===== src/rtl/uart_rx.sv =====
// UART receiver: oversamples RX_IN at PRESCALE clocks per bit, votes 3 mid-bit samples,
// checks optional parity and the stop bit, and reports each completed frame.
module uart_rx #(
    parameter int DATA_WIDTH = 8,
    parameter int PRESCALE   = 8
) (
    input  logic                  clk,
    input  logic                  reset,
    input  logic                  RX_IN,
    input  logic                  PAR_EN,
    input  logic                  PAR_TYP,
    output logic [DATA_WIDTH-1:0] P_DATA,
    output logic                  DATA_VALID,
    output logic                  PAR_ERR,
    output logic                  STP_ERR,
    output logic                  Busy
);
    localparam int CW = (PRESCALE > 2) ? $clog2(PRESCALE) : 1;
    localparam int BW = (DATA_WIDTH > 1) ? $clog2(DATA_WIDTH) : 1;
    localparam logic [CW-1:0] MID_LO   = CW'(PRESCALE / 2 - 1);
    localparam logic [CW-1:0] MID      = CW'(PRESCALE / 2);
    localparam logic [CW-1:0] MID_HI   = CW'(PRESCALE / 2 + 1);
    localparam logic [CW-1:0] LAST     = CW'(PRESCALE - 1);
    localparam logic [BW-1:0] BIT_LAST = BW'(DATA_WIDTH - 1);

    typedef enum logic [2:0] {IDLE, START, DATA, PARITY, STOP} state_t;

    logic                  rx_meta_q, rx_s_q, rx_prev_q;
    state_t                state_q, state_d;
    logic [CW-1:0]         edge_q, edge_d;
    logic [BW-1:0]         bit_q, bit_d;
    logic [2:0]            samp_q, samp_d;
    logic [DATA_WIDTH-1:0] shift_q, shift_d;
    logic                  par_en_q, par_en_d, par_typ_q, par_typ_d;
    logic                  perr_int_q, perr_int_d;
    logic [DATA_WIDTH-1:0] pdata_q, pdata_d;
    logic                  valid_q, valid_d;
    logic                  par_err_q, par_err_d, stp_err_q, stp_err_d;

    logic start_det, bit_end, samp2, vote, frame_start;

    assign start_det = rx_prev_q & ~rx_s_q;
    assign bit_end   = (edge_q == LAST);
    // The third sample may land on the final count of the bit (PRESCALE=4), so take it live.
    assign samp2     = (edge_q == MID_HI) ? rx_s_q : samp_q[2];
    assign vote      = (samp_q[0] & samp_q[1]) | (samp_q[0] & samp2) | (samp_q[1] & samp2);

    always_comb begin
        state_d     = state_q;
        edge_d      = '0;
        bit_d       = bit_q;
        samp_d      = samp_q;
        shift_d     = shift_q;
        par_en_d    = par_en_q;
        par_typ_d   = par_typ_q;
        perr_int_d  = perr_int_q;
        pdata_d     = pdata_q;
        valid_d     = 1'b0;
        par_err_d   = par_err_q;
        stp_err_d   = stp_err_q;
        frame_start = 1'b0;

        if (state_q != IDLE) begin
            edge_d = bit_end ? '0 : edge_q + CW'(1);
            if (edge_q == MID_LO) samp_d[0] = rx_s_q;
            if (edge_q == MID)    samp_d[1] = rx_s_q;
            if (edge_q == MID_HI) samp_d[2] = rx_s_q;
        end

        case (state_q)
            IDLE: begin
                if (start_det) begin
                    state_d     = START;
                    frame_start = 1'b1;
                end
            end
            START: begin
                if (bit_end) state_d = vote ? IDLE : DATA;
            end
            DATA: begin
                if (bit_end) begin
                    shift_d = {vote, shift_q[DATA_WIDTH-1:1]};
                    bit_d   = bit_q + BW'(1);
                    if (bit_q == BIT_LAST) begin
                        bit_d   = '0;
                        state_d = par_en_q ? PARITY : STOP;
                    end
                end
            end
            PARITY: begin
                if (bit_end) begin
                    perr_int_d = (^shift_q) ^ par_typ_q ^ vote;
                    state_d    = STOP;
                end
            end
            STOP: begin
                if (bit_end) begin
                    par_err_d = perr_int_q;
                    stp_err_d = ~vote;
                    if (!perr_int_q && vote) begin
                        pdata_d = shift_q;
                        valid_d = 1'b1;
                    end
                    state_d = IDLE;
                    // A start edge landing in the last stop cycle begins the next frame directly.
                    if (start_det) begin
                        state_d     = START;
                        frame_start = 1'b1;
                    end
                end
            end
            default: state_d = IDLE;
        endcase

        if (frame_start) begin
            par_en_d   = PAR_EN;
            par_typ_d  = PAR_TYP;
            perr_int_d = 1'b0;
            bit_d      = '0;
            edge_d     = '0;
        end
    end

    always_ff @(posedge clk or negedge reset) begin
        if (!reset) begin
            rx_meta_q  <= 1'b1;
            rx_s_q     <= 1'b1;
            rx_prev_q  <= 1'b1;
            state_q    <= IDLE;
            edge_q     <= '0;
            bit_q      <= '0;
            samp_q     <= '0;
            shift_q    <= '0;
            par_en_q   <= 1'b0;
            par_typ_q  <= 1'b0;
            perr_int_q <= 1'b0;
            pdata_q    <= '0;
            valid_q    <= 1'b0;
            par_err_q  <= 1'b0;
            stp_err_q  <= 1'b0;
        end else begin
            rx_meta_q  <= RX_IN;
            rx_s_q     <= rx_meta_q;
            rx_prev_q  <= rx_s_q;
            state_q    <= state_d;
            edge_q     <= edge_d;
            bit_q      <= bit_d;
            samp_q     <= samp_d;
            shift_q    <= shift_d;
            par_en_q   <= par_en_d;
            par_typ_q  <= par_typ_d;
            perr_int_q <= perr_int_d;
            pdata_q    <= pdata_d;
            valid_q    <= valid_d;
            par_err_q  <= par_err_d;
            stp_err_q  <= stp_err_d;
        end
    end

    assign P_DATA     = pdata_q;
    assign DATA_VALID = valid_q;
    assign PAR_ERR    = par_err_q;
    assign STP_ERR    = stp_err_q;
    assign Busy       = (state_q != IDLE);
endmodule


===== config.mk =====
export PLATFORM = ihp-sg13g2
export DESIGN_NAME = uart_rx
export DESIGN_NICKNAME = d
export VERILOG_FILES = /design/src/rtl/uart_rx.sv
export SDC_FILE = /design/constraint.sdc
export NUM_CORES = 1
export LEC_CHECK = 0
export BUFFER_PORTS_ARGS = -buffer_cell sg13g2_buf_2
export CAP_MARGIN = 20
export CORE_AREA = 25 25 115 118
export CTS_CLUSTER_SIZE = 4
export DETAILED_ROUTE_END_ITERATION = 7
export DIE_AREA = 0 0 140 143
export PLACE_DENSITY_LB_ADDON = 0.1
export SLEW_MARGIN = 20
export SYNTH_ARGS = -nofsm -noshare
export SYNTH_HDL_FRONTEND = slang
export SYNTH_SLANG_ARGS = --single-unit

===== constraint.sdc =====
create_clock -name clk -period 1.52 [get_ports clk]
set_input_delay 0.076 -clock clk [delete_from_list [all_inputs] [get_ports clk]]
set_output_delay 0.076 -clock clk [all_outputs]
set_load 0.01 [all_outputs]

# Yosys cells after proc, flatten, opt, wreduce, memory -nomap -nowiden
# Cells that the tools add are included.
dict set report op_classes {
  eq_ne 15
  bitwise 10
  muxes 27
  reduce_logical 16
  add_sub_neg 2
}
# operator count
set op_table {}
lappend op_table {{$mux 3} 14}
lappend op_table {{$eq 3x3->1 const B} 5}
lappend op_table {{$pmux 3 s5} 1}
lappend op_table {{$ne 2x2->1 const B} 6}
lappend op_table {{$reduce_and 2->1} 6}
lappend op_table {{$mux 1} 10}
lappend op_table {{$eq 3x2->1 const B} 3}
lappend op_table {{$reduce_xor 8->1} 1}
lappend op_table {{$add 3x1->3 const B} 2}
lappend op_table {{$reduce_and 6->1} 1}
lappend op_table {{$reduce_bool 2->1} 3}
lappend op_table {{$and 1x1->1} 4}
lappend op_table {{$eq 3x1->1 const B} 1}
lappend op_table {{$logic_not 3->1} 1}
lappend op_table {{$reduce_and 3->1} 1}
lappend op_table {{$reduce_bool 3->1} 1}
lappend op_table {{$mux 2} 1}
lappend op_table {{$not 1->1} 2}
lappend op_table {{$or 1x1->1} 2}
lappend op_table {{$pmux 1 s2} 1}
lappend op_table {{$xor 1x1->1} 2}
lappend op_table {{$logic_and 1x1->1} 1}
lappend op_table {{$logic_not 1->1} 1}
dict set report totals {
  regBits 37
  input_bits 5
  elab_cells 87
  out_inout_bits 12
}

# Logic depth before layout (Yosys ltp)
# Gate-level depths: netlist of run 1.
dict set report logic_depth {
  ltp_word 9
  depth_mapped 7
  mapped_depth_nobuf 6
}

# Worst setup path after synthesis of run 1
# OpenSTA, ideal clock, no wires.
dict set report synth_timing {
  path_kind {register to register}
  startpoint {reg edge_q[0]}
  endpoint {reg pdata_q[1] (netlist: P_DATA[1])}
  setup_slack_ps 405
  arrival_ps 993
  setup_ps 122
  period_less_slack_ps 1115
  path_stages_with_launch 8
  t_required_ps 1398
  cell_sequence {dfrbpq_1 > nand2_1 > nor2_1 > nand3_1 > nor2_1 > and2_1 > buf_8 > mux2_1}
}
dict set report synth_via {
  elab_chain_len 7
}
# item line_no
set synth_rtl {}
lappend synth_rtl {{from (decl)} 30} ;# logic [CW-1:0] edge_q, edge_d;
lappend synth_rtl {{from (signal assigned)} 146} ;# edge_q <= edge_d;
lappend synth_rtl {{$eq 3x3->1} 45} ;# assign samp2 = (edge_q == MID_HI) ? rx_s_q : samp_q[2];
lappend synth_rtl {{$mux 1} n/a}
lappend synth_rtl {{$and 1x1->1} 46} ;# assign vote = (samp_q[0] & samp_q[1]) | (samp_q[0] & samp2) | (samp_q[1] & samp2);
lappend synth_rtl {{$or 1x1->1 (2 in a row)} 46}
lappend synth_rtl {{$logic_and 1x1->1} 100} ;# if (!perr_int_q && vote) begin
lappend synth_rtl {{$reduce_and 3->1 (no line) (*)} n/a}
lappend synth_rtl {{to (signal assigned)} 153} ;# pdata_q <= pdata_d;
lappend synth_rtl {{to (decl)} 36} ;# logic [DATA_WIDTH-1:0] pdata_q, pdata_d;
# Mark *: on every way between the ends. The rest lies on a longest branch, timed or not.
# A chain may end at the register's enable or synchronous reset.

# Worst setup path in the final report of run 1
dict set report layout_timing {
  startpoint {reg edge_q[0]}
  endpoint {reg pdata_q[7] (netlist: P_DATA[7])}
}
# The elaborated chain is that of the path after synthesis.

==> flow_summary.toml, run 1 <==
[clocking]
clock_path_buffers = 2
cts_tree = "built"
insertion_delay_ns = 0.22
cts_resized = 0
cts.reportedPaths.clkPinSlew_ns = 0.04
cts_max_level = 3
cts_made_buffers = 9
clockRootBuffer = "buf_4"
post-cts-setup-buffers = 0
cts.sink_count = 37

[floorplan]
core_area_um2 = 8100
start_util = 0.364
die_w_um = 140
rows = 24
io_pins = 17
chipHeight_um = 143
design.die.area_um2 = 20000
taps = 0

[worst_setup_path]
timing.rr.end = "P_DATA[7]$_DFFE_PN0P_"
cp-end-kind = "flop"
r2r_cells = 7
cp.required_ns = 1.62
cp-startpoint = "edge_q[0]$_DFF_PN0_"
crit_arrival_ns = 1.43
endpoint = "P_DATA[7]$_DFFE_PN0P_"
startpoint_type = "flop"
r2r-start = "edge_q[0]$_DFF_PN0_"
reg2reg_slack_ns = 0.20
cp_max_fo = 6
path_class = "flop to flop"

[detailed_routing]
via_count = 1042
firstDrtPassIters = 4
drc = 0
wire_per_inst_um = 25.7
drtAntennaViolNets = 0
totalWireLength_um = 4430
drt_iter0_drc = 58
viasPerCell = 6.06

[job]
drv_cap = 0

[yosys]
synth_seq_cells = 37
synth_flop_cell = "dfrbpq_1"
postSynthAreaPerCell_um2 = 21.9
synth_fp_nets = 140
yosysWarnings = 1
synthDistinctLibCells = 24
synth_cells = 135
syn_area_um2 = 2950
ys_seq_area_frac = 0.614

[timing]
hold_violations = 0
drv_fanout = 0
setup_viol = 0
holdWs_ns = 0.0527
fmaxAchievable_ghz = 0.755
period_needed_ns = 1.32
skew_ns = 0.00449
period_share = 0.871
fin_tns_setup_ns = 0
worst_pin_slew_ns = 0.342
slew_headroom = 0.864
finalMaxSlewViolations = 0
rsz0062_at_grt = "false"

[placed_design]
routabilityCongestion = 0.477
port_buffers = 16
dp_hpwl_um = 3370

[power_and_ir_drop]
ir_drop_mv = 3.96
totalPowerFinal_mw = 3.04
power_density_nw_per_um2 = 915
leakagePower_nw = 316

[outcome]
status = "finished, final reports clean"

[global_route]
grt_pass1_vias = 1166
track_usage = 0.0353
grt_max_degree = 9
grt_antenna_before_repair = 0
grt.overflow.total = 0
grt_pass1_wl_um = 7350

[finish]
final_nets = 176
utilization = 0.410
area_delta_synth_final_pct = 12.5
n_antenna_cell = 0
layout_common_cells = "37 x dfrbpq_1, 21 x mux2_1, 18 x buf_2"
drive_above_1_share = 0.169
layout_commonest_cell = "dfrbpq_1"
nFillCells = 489

[worst_hold_path]
hp-class = "primary input to flop"
## power by group
part           internal, mW  switching (mW)
clock network         0.222           0.214
registers              1.68           0.162
logic                 0.396           0.357
## synth_stat cells, types with 2 or more instances
cell type,count,area (µm²)
nand2_1,7,50.8
inv_1,7,38.1
xnor2_1,10,145
nor3_1,4,36.3
a21o_1,2,25.4
dfrbpq_1,37,1810
o21ai_1,4,36.3
nand2b_1,2,18.1
nor2_1,12,87.1
nand3_1,9,81.6
a21oi_1,4,36.3
mux2_1,21,381
xor2_1,4,58.1
nand3b_1,2,25.4
## critical path, stage by stage, from the launching register on
cell and delay, ns:
dfrbpq_1 0.24, nand3b_1 0.14, mux2_1 0.17, o21ai_1 0.11, nand2_2 0.13, and2_1 0.15
buf_2 0.13, mux2_1 0.14
## registers in the layout, summed over array words and instances, names as in the netlist, 3 cells and up
register  count
P_DATA        8
bit_q         3
shift_q       8
samp_q        3
edge_q        3
state_q       3
## per-stage QoR
stage | instance area (µm²) | setup WS (ns) | cells
after detailed placement | 3160 | 0.186 | 159
after global placement | 3160 | 0.209 | 159
after CTS | 3320 | 0.174 | 172
final | 3320 | 0.195 | 172
after global routing | 3320 | 0.0525 | 172
after floorplan | 2950 | 0.405 | 135
## layout make-up
type                    count  area, µm²  share of cell area
multi-input cells          89       1070               0.321
clock inverters             3       16.3             0.00492
flip-flops and latches     37       1810               0.546
inverters                   7       38.1              0.0115
repair buffers             27        254              0.0765
clock buffers               9        131              0.0394
## cells by family after synthesis
family / synth area share
muxes: 0.129
DFF: 0.614
buffers and inverters: 0.0240
and+or+nand+nor: 0.127
xor gates and xnor gates: 0.0689
AOI/OAI and AO/OA: 0.0369
## worst min-delay path by stage
stage	from	end	slack (ns)	cells past startpoint
after global placement	RX_IN	rx_meta_q$_DFF_PN1_	0.19	2
after detailed placement	rx_meta_q$_DFF_PN1_	rx_s_q$_DFF_PN1_	0.19	0
after global routing	PAR_EN	par_en_q$_DFFE_PN0P_	0.03	2
final	PAR_TYP	par_typ_q$_DFFE_PN0P_	0.05	2
after floorplan	RX_IN	rx_meta_q$_DFF_PN1_	0.13	1
after CTS	PAR_EN	par_en_q$_DFFE_PN0P_	0.04	2
## per-layer routing
| layer | routed length, µm | GRT usage | vias to the layer above | part of all wire |
|---|---|---|---|---|
| Metal1 | - | - | 565 | - |
| Metal2 | 2490 | 0.0969 | 457 | 0.56 |
| Metal3 | 1830 | 0.0487 | 20 | 0.41 |
| Metal4 | 104 | 0.00238 | 0 | 0.024 |
| Metal5 | 0 | 0 | - | 0 |
## timing repair
item	CTS	global route
endpoints found under the hold margin	1	0
hold buffers	1	0
endpoints found under the setup margin	0	0
Note: power is estimated with default switching activity, not from simulation.
==> run 2, diff against run 1 <==
- ABC_AREA: not set -> 1
- ABC_CLOCK_PERIOD_IN_PS: not set -> 1520
- CORE_AREA: 25 25 115 118 -> 25 25 116 119
- DIE_AREA: 0 0 140 143 -> 0 0 141 144
==> run 2 against run 1 <==
Count of clock-buffer cells in the layout unchanged. Combinational power down 15%. First-iteration DRC count down 47%. Synthesized area up 3.4%. Hold slack worse by 0.010 ns. Critical endpoint is now P_DATA[0]$_DFFE_PN0P_. Routed wire length up 3.0%. Cell count up 24%. Clock skew down 0.0016 ns. Worst setup slack better by 0.14 ns. Total power down 6.0%. Non-clock buffer count down 2.
==> flow_summary.toml, run 2 <==
[global_route]
track_usage = 0.0348
grt_antenna_before_repair = 0
grt_pass1_wl_um = 7830
grt_max_degree = 9
grt.overflow.total = 0
grt_pass1_vias = 1352

[timing]
worst_pin_slew_ns = 0.281
skew_ns = 0.00287
setup_slack_ns = 0.339
period_share = 0.777
fmaxAchievable_ghz = 0.846
slew_headroom = 0.888
setup_viol = 0
fin_tns_setup_ns = 0
rsz0062_at_grt = "false"
finalMaxSlewViolations = 0
drv_fanout = 0
period_needed_ns = 1.18
hold_violations = 0

[floorplan]
die_w_um = 141
io_pins = 17
start_util = 0.373
rows = 24
design.die.area_um2 = 20300
chipHeight_um = 144
taps = 0
core_area_um2 = 8190

[yosys]
yosys-top-cells-count = "37 x dfrbpq_1, 28 x nand2_1, 24 x inv_1"
synthTopCellsByArea = "dfrbpq_1 59%, nand2_1 6.7%, o21ai_1 6.5%"
ys_seq_area_frac = 0.594
synthDistinctLibCells = 24
yosysTopAreaCell = "dfrbpq_1"
synth_cells = 179
syn_area_um2 = 3050
synth_seq_cells = 37
yosysWarnings = 1
synth_fp_nets = 184
yosys.area.top_type_share = 0.594
synth_flop_cell = "dfrbpq_1"
postSynthAreaPerCell_um2 = 17.0
post-synth-top-count-cell = "dfrbpq_1"

[detailed_routing]
firstDrtPassIters = 4
via_count = 1219
dr_wl_metal3_um = 2160
drt-metal2-wl_um = 2360
wl_metal4_um = 34
highest-signal-layer = "Metal4"
wire_per_inst_um = 21.3
viasPerCell = 5.70
drtAntennaViolNets = 0
drc = 0
drt_iter0_drc = 31
totalWireLength_um = 4560

[clocking]
cts_made_buffers = 9
post-cts-setup-buffers = 0
cts.sink_count = 37
cts_tree = "built"
cts.reportedPaths.clkPinSlew_ns = 0.04
cts_hold_buf = 1
cts_max_level = 3
clock_path_buffers = 2
insertion_delay_ns = 0.22
clockRootBuffer = "buf_4"
cts_resized = 0

[placed_design]
dp_hpwl_um = 3580
dpl_worst_slack_ns = 0.337
dpl_cell_area_um2 = 3240
port_buffers = 16
routabilityCongestion = 0.483

[finish]
utilization = 0.415
nFillCells = 507
layout_commonest_cell = "dfrbpq_1"
area_delta_synth_final_pct = 11.4
drive_above_1_share = 0.187
final_nets = 218
layout_common_cells = "37 x dfrbpq_1, 28 x nand2_1, 27 x inv_1"
register_area_um2 = 1810
n_antenna_cell = 0
multiInputGateArea_um2 = 1060
final_cell_area_um2 = 3400

[worst_setup_path]
path_cells = "inv_1 > nor2_2 > inv_2 > nor2_2 > inv_2 > nor2_2 > nand2_2 > buf_2 > mux2_1"
cp-end-kind = "flop"
crit_slowest_cell = "dfrbpq_1"
cp_num_buf_inv = 4
cp.required_ns = 1.63
cp_max_fo = 8
startpoint_type = "flop"
crit_arrival_ns = 1.29
critical_path.top_delay_family = "simple AND/OR/NAND/NOR gates"
max_stage_delay_ns = 0.21
path_class = "flop to flop"
cpMostUsedCell = "nor2_2"

[job]
drv_cap = 0

[power_and_ir_drop]
ir_drop_mv = 5.71
totalPowerFinal_mw = 2.85
power_density_nw_per_um2 = 839
leakagePower_nw = 313

[outcome]
status = "finished, final reports clean"

[worst_hold_path]
hp-class = "primary input to flop"
==> run 2: worst paths after layout <==
check	end	cells past startpoint	from	slack [ns]
worst min-delay path	par_en_q$_DFFE_PN0P_	2	PAR_EN	0.04
max in group asynchronous	shift_q[2]$_DFFE_PN0P_	3	reset	1.00
worst max register to register	P_DATA[0]$_DFFE_PN0P_	9	edge_q[2]$_DFF_PN0_	0.34
min in group asynchronous	rx_s_q$_DFF_PN1_	1	reset	0.09
worst min register to register	rx_s_q$_DFF_PN1_	0	rx_meta_q$_DFF_PN1_	0.20
worst max-delay path	P_DATA[0]$_DFFE_PN0P_	9	edge_q[2]$_DFF_PN0_	0.34
==> run 2: cells by family after synthesis <==
kind of cell | share of synthesized area
AO/OA/AOI/OAI | 0.0927
XOR/XNOR | 0.0333
buffers and inverters | 0.0577
multiplexers | 0.0297
flip-flops | 0.594
AND/OR/NAND/NOR | 0.193
==> run 2: layer usage <==
layer | up-vias | track usage
Metal5 | - | 0
Metal3 | 2 | 0.0620
Metal1 | 670 | -
Metal4 | 0 | 0
Metal2 | 547 | 0.0783
==> run 2: power breakdown <==
part | switching, mW | total (mW) | internal [mW]
combinational | 0.358 | 0.637 | 0.279
sequential | 0.125 | 1.78 | 1.65
clock | 0.218 | 0.440 | 0.222
==> run 2: final cells by class <==
cell class              instances  share of cell area
multi-input cells             113               0.313
repair buffers                 25              0.0662
clock buffers                   9              0.0384
flip-flops and latches         37               0.533
clock inverters                 3             0.00480
inverters                      27              0.0448
==> run 2: per-stage QoR <==
step	hold slack (ns)	std cells
6_report	0.0423	214
5_1_grt	0.0108	214
3_3_place_gp	0.186	201
2_1_floorplan	0.127	179
4_1_cts	0.0319	214
3_5_place_dp	0.185	201
==> run 3, diff against run 2 <==
- ABC_CLOCK_PERIOD_IN_PS: 1520 -> 1240
- clock period: 1.52 -> 1.24 ns (I/O delays scaled with it)
==> run 3 against run 2 <==
First-iteration DRC count up 6.5%. Worst setup slack worse by 0.22 ns. Combinational power grew 29%. Sequential share of layout area fell by 1.8 points. Maximum frequency rose by 5.4%. Critical endpoint is now state_q[2]$_DFFE_PN0P_.
==> flow_summary.toml, run 3 (same netlist as run 2, synthesis figures left out) <==
[clocking]
cts.reportedPaths.clkPinSlew_ns = 0.04
cts_max_level = 3
clockRootBuffer = "buf_4"
cts_tree = "built"
clock_path_buffers = 2
cts_made_buffers = 9
cts.sink_count = 37
insertion_delay_ns = 0.23

[floorplan]
chipHeight_um = 144
start_util = 0.373
design.die.area_um2 = 20300
rows = 24
die_w_um = 141
core_area_um2 = 8190
io_pins = 17
taps = 0

[detailed_routing]
viasPerCell = 5.57
dr_wl_metal3_um = 2200
wl_metal4_um = 8
firstDrtPassIters = 4
drtAntennaViolNets = 0
wire_per_inst_um = 21.3
drt_iter0_drc = 33
drc = 0
via_count = 1269
drt-metal2-wl_um = 2640
totalWireLength_um = 4850

[timing]
slew_headroom = 0.905
finalMaxSlewViolations = 0
drv_fanout = 0
worst_pin_slew_ns = 0.237
period_share = 0.904
fin_tns_setup_ns = 0
hold_violations = 0
skew_ns = 0.00497
setup_slack_ns = 0.119
setup_viol = 0
period_needed_ns = 1.12
fmaxAchievable_ghz = 0.892
holdWs_ns = 0.0210
rsz0062_at_grt = "false"

[worst_setup_path]
cp-end-kind = "flop"
path_class = "flop to flop"
critical_path.top_delay_family = "simple AND/OR/NAND/NOR gates"
cp_num_buf_inv = 3
cp_max_fo = 4
path_cells = "nand2_2 > nor2_2 > buf_2 > buf_1 > o21ai_1 > o21ai_1 > nand2_1 > inv_1 > nand3_1 > o21ai_1"
cp.required_ns = 1.34
max_stage_delay_ns = 0.22
crit_slowest_cell = "dfrbpq_1"
crit_arrival_ns = 1.22
cpMostUsedCell = "o21ai_1"
startpoint_type = "flop"

[power_and_ir_drop]
leakagePower_nw = 303
power_density_nw_per_um2 = 1010
ir_drop_mv = 14.4

[global_route]
grt.overflow.total = 0
track_usage = 0.0354
grt_pass1_vias = 1326
grt_max_degree = 9
grt_antenna_before_repair = 0
grt_pass1_wl_um = 7810

[finish]
finalNonFillerCells = 228
n_antenna_cell = 0
layout_commonest_cell = "dfrbpq_1"
utilization = 0.430
final_nets = 232
area_delta_synth_final_pct = 15.2
layout_common_cells = "37 x dfrbpq_1, 27 x inv_1, 27 x nand2_1"
drive_above_1_share = 0.184

[placed_design]
dpl_worst_slack_ns = 0.0597
port_buffers = 16
routabilityCongestion = 0.481
dp_hpwl_um = 3690
placedCellCount = 206

[worst_hold_path]
hp-class = "primary input to flop"

[outcome]
status = "finished, final reports clean"

[job]
drv_cap = 0
[run 3: cell types whose count changed in the layout (fill, tap and decap cells not counted)]
cell | before | now
buf_1 | 5 | 17
buf_2 | 19 | 20
dlygate4sd3_1 | 1 | 2
nand2_1 | 28 | 27
nand2_2 | 3 | 4
[run 3: repair_timing]
item	4_1_cts	5_1_grt
hold buffers	1	1
gates resized for setup	0	2
endpoints found under the setup margin	0	5
setup buffers	0	8
hold endpoints to repair	1	1
[run 3: worst paths after layout]
check	startpoint	to	slack (ns)	depth (start not counted)
worst max-delay path	edge_q[0]$_DFF_PN0_	state_q[2]$_DFFE_PN0P_	0.12	10
worst min-delay path	PAR_EN	par_en_q$_DFFE_PN0P_	0.02	2
worst max register to register	edge_q[0]$_DFF_PN0_	state_q[2]$_DFFE_PN0P_	0.12	10
worst min register to register	rx_meta_q$_DFF_PN1_	rx_s_q$_DFF_PN1_	0.19	0
max in group asynchronous	reset	P_DATA[7]$_DFFE_PN0P_	0.79	3
min in group asynchronous	reset	bit_q[0]$_DFFE_PN0P_	0.07	1
[run 3: per-layer routing]
layer,global-route usage,part of all wire
Metal2,0.0836,0.54
Metal3,0.0601,0.45
Metal4,0,0.0016
Metal5,0,0
[run 3: worst reg2reg max path, delay by kind of cell, from the launching register on]
| family | cells | stage delay (ns) |
|---|---|---|
| and+or+nand+nor | 4 | 0.34 |
| buffers and inverters | 3 | 0.26 |
| DFF | 1 | 0.22 |
| AOI/OAI and AO/OA | 3 | 0.16 |
[run 3: final cells by class]
class	count	area, µm²
Clock buffer	9	131
Sequential cell	37	1810
Multi-Input combinational cell	113	1070
Inverter	27	152
Clock inverter	3	16.3
Fill cell	524	4670
Timing Repair Buffer	39	337
[run 3: power by group]
group | switching (mW) | total [mW] | internal, mW
combinational | 0.455 | 0.819 | 0.364
clock | 0.272 | 0.545 | 0.273
sequential | 0.155 | 2.18 | 2.02
[run 3: metrics by stage]
step	cell area [µm²]	total power [mW]
after floorplan	3050	2.76
after detailed placement	3270	2.99
after global placement	3270	2.97
final	3520	3.54
after global routing	3520	3.75
after CTS	3430	3.54
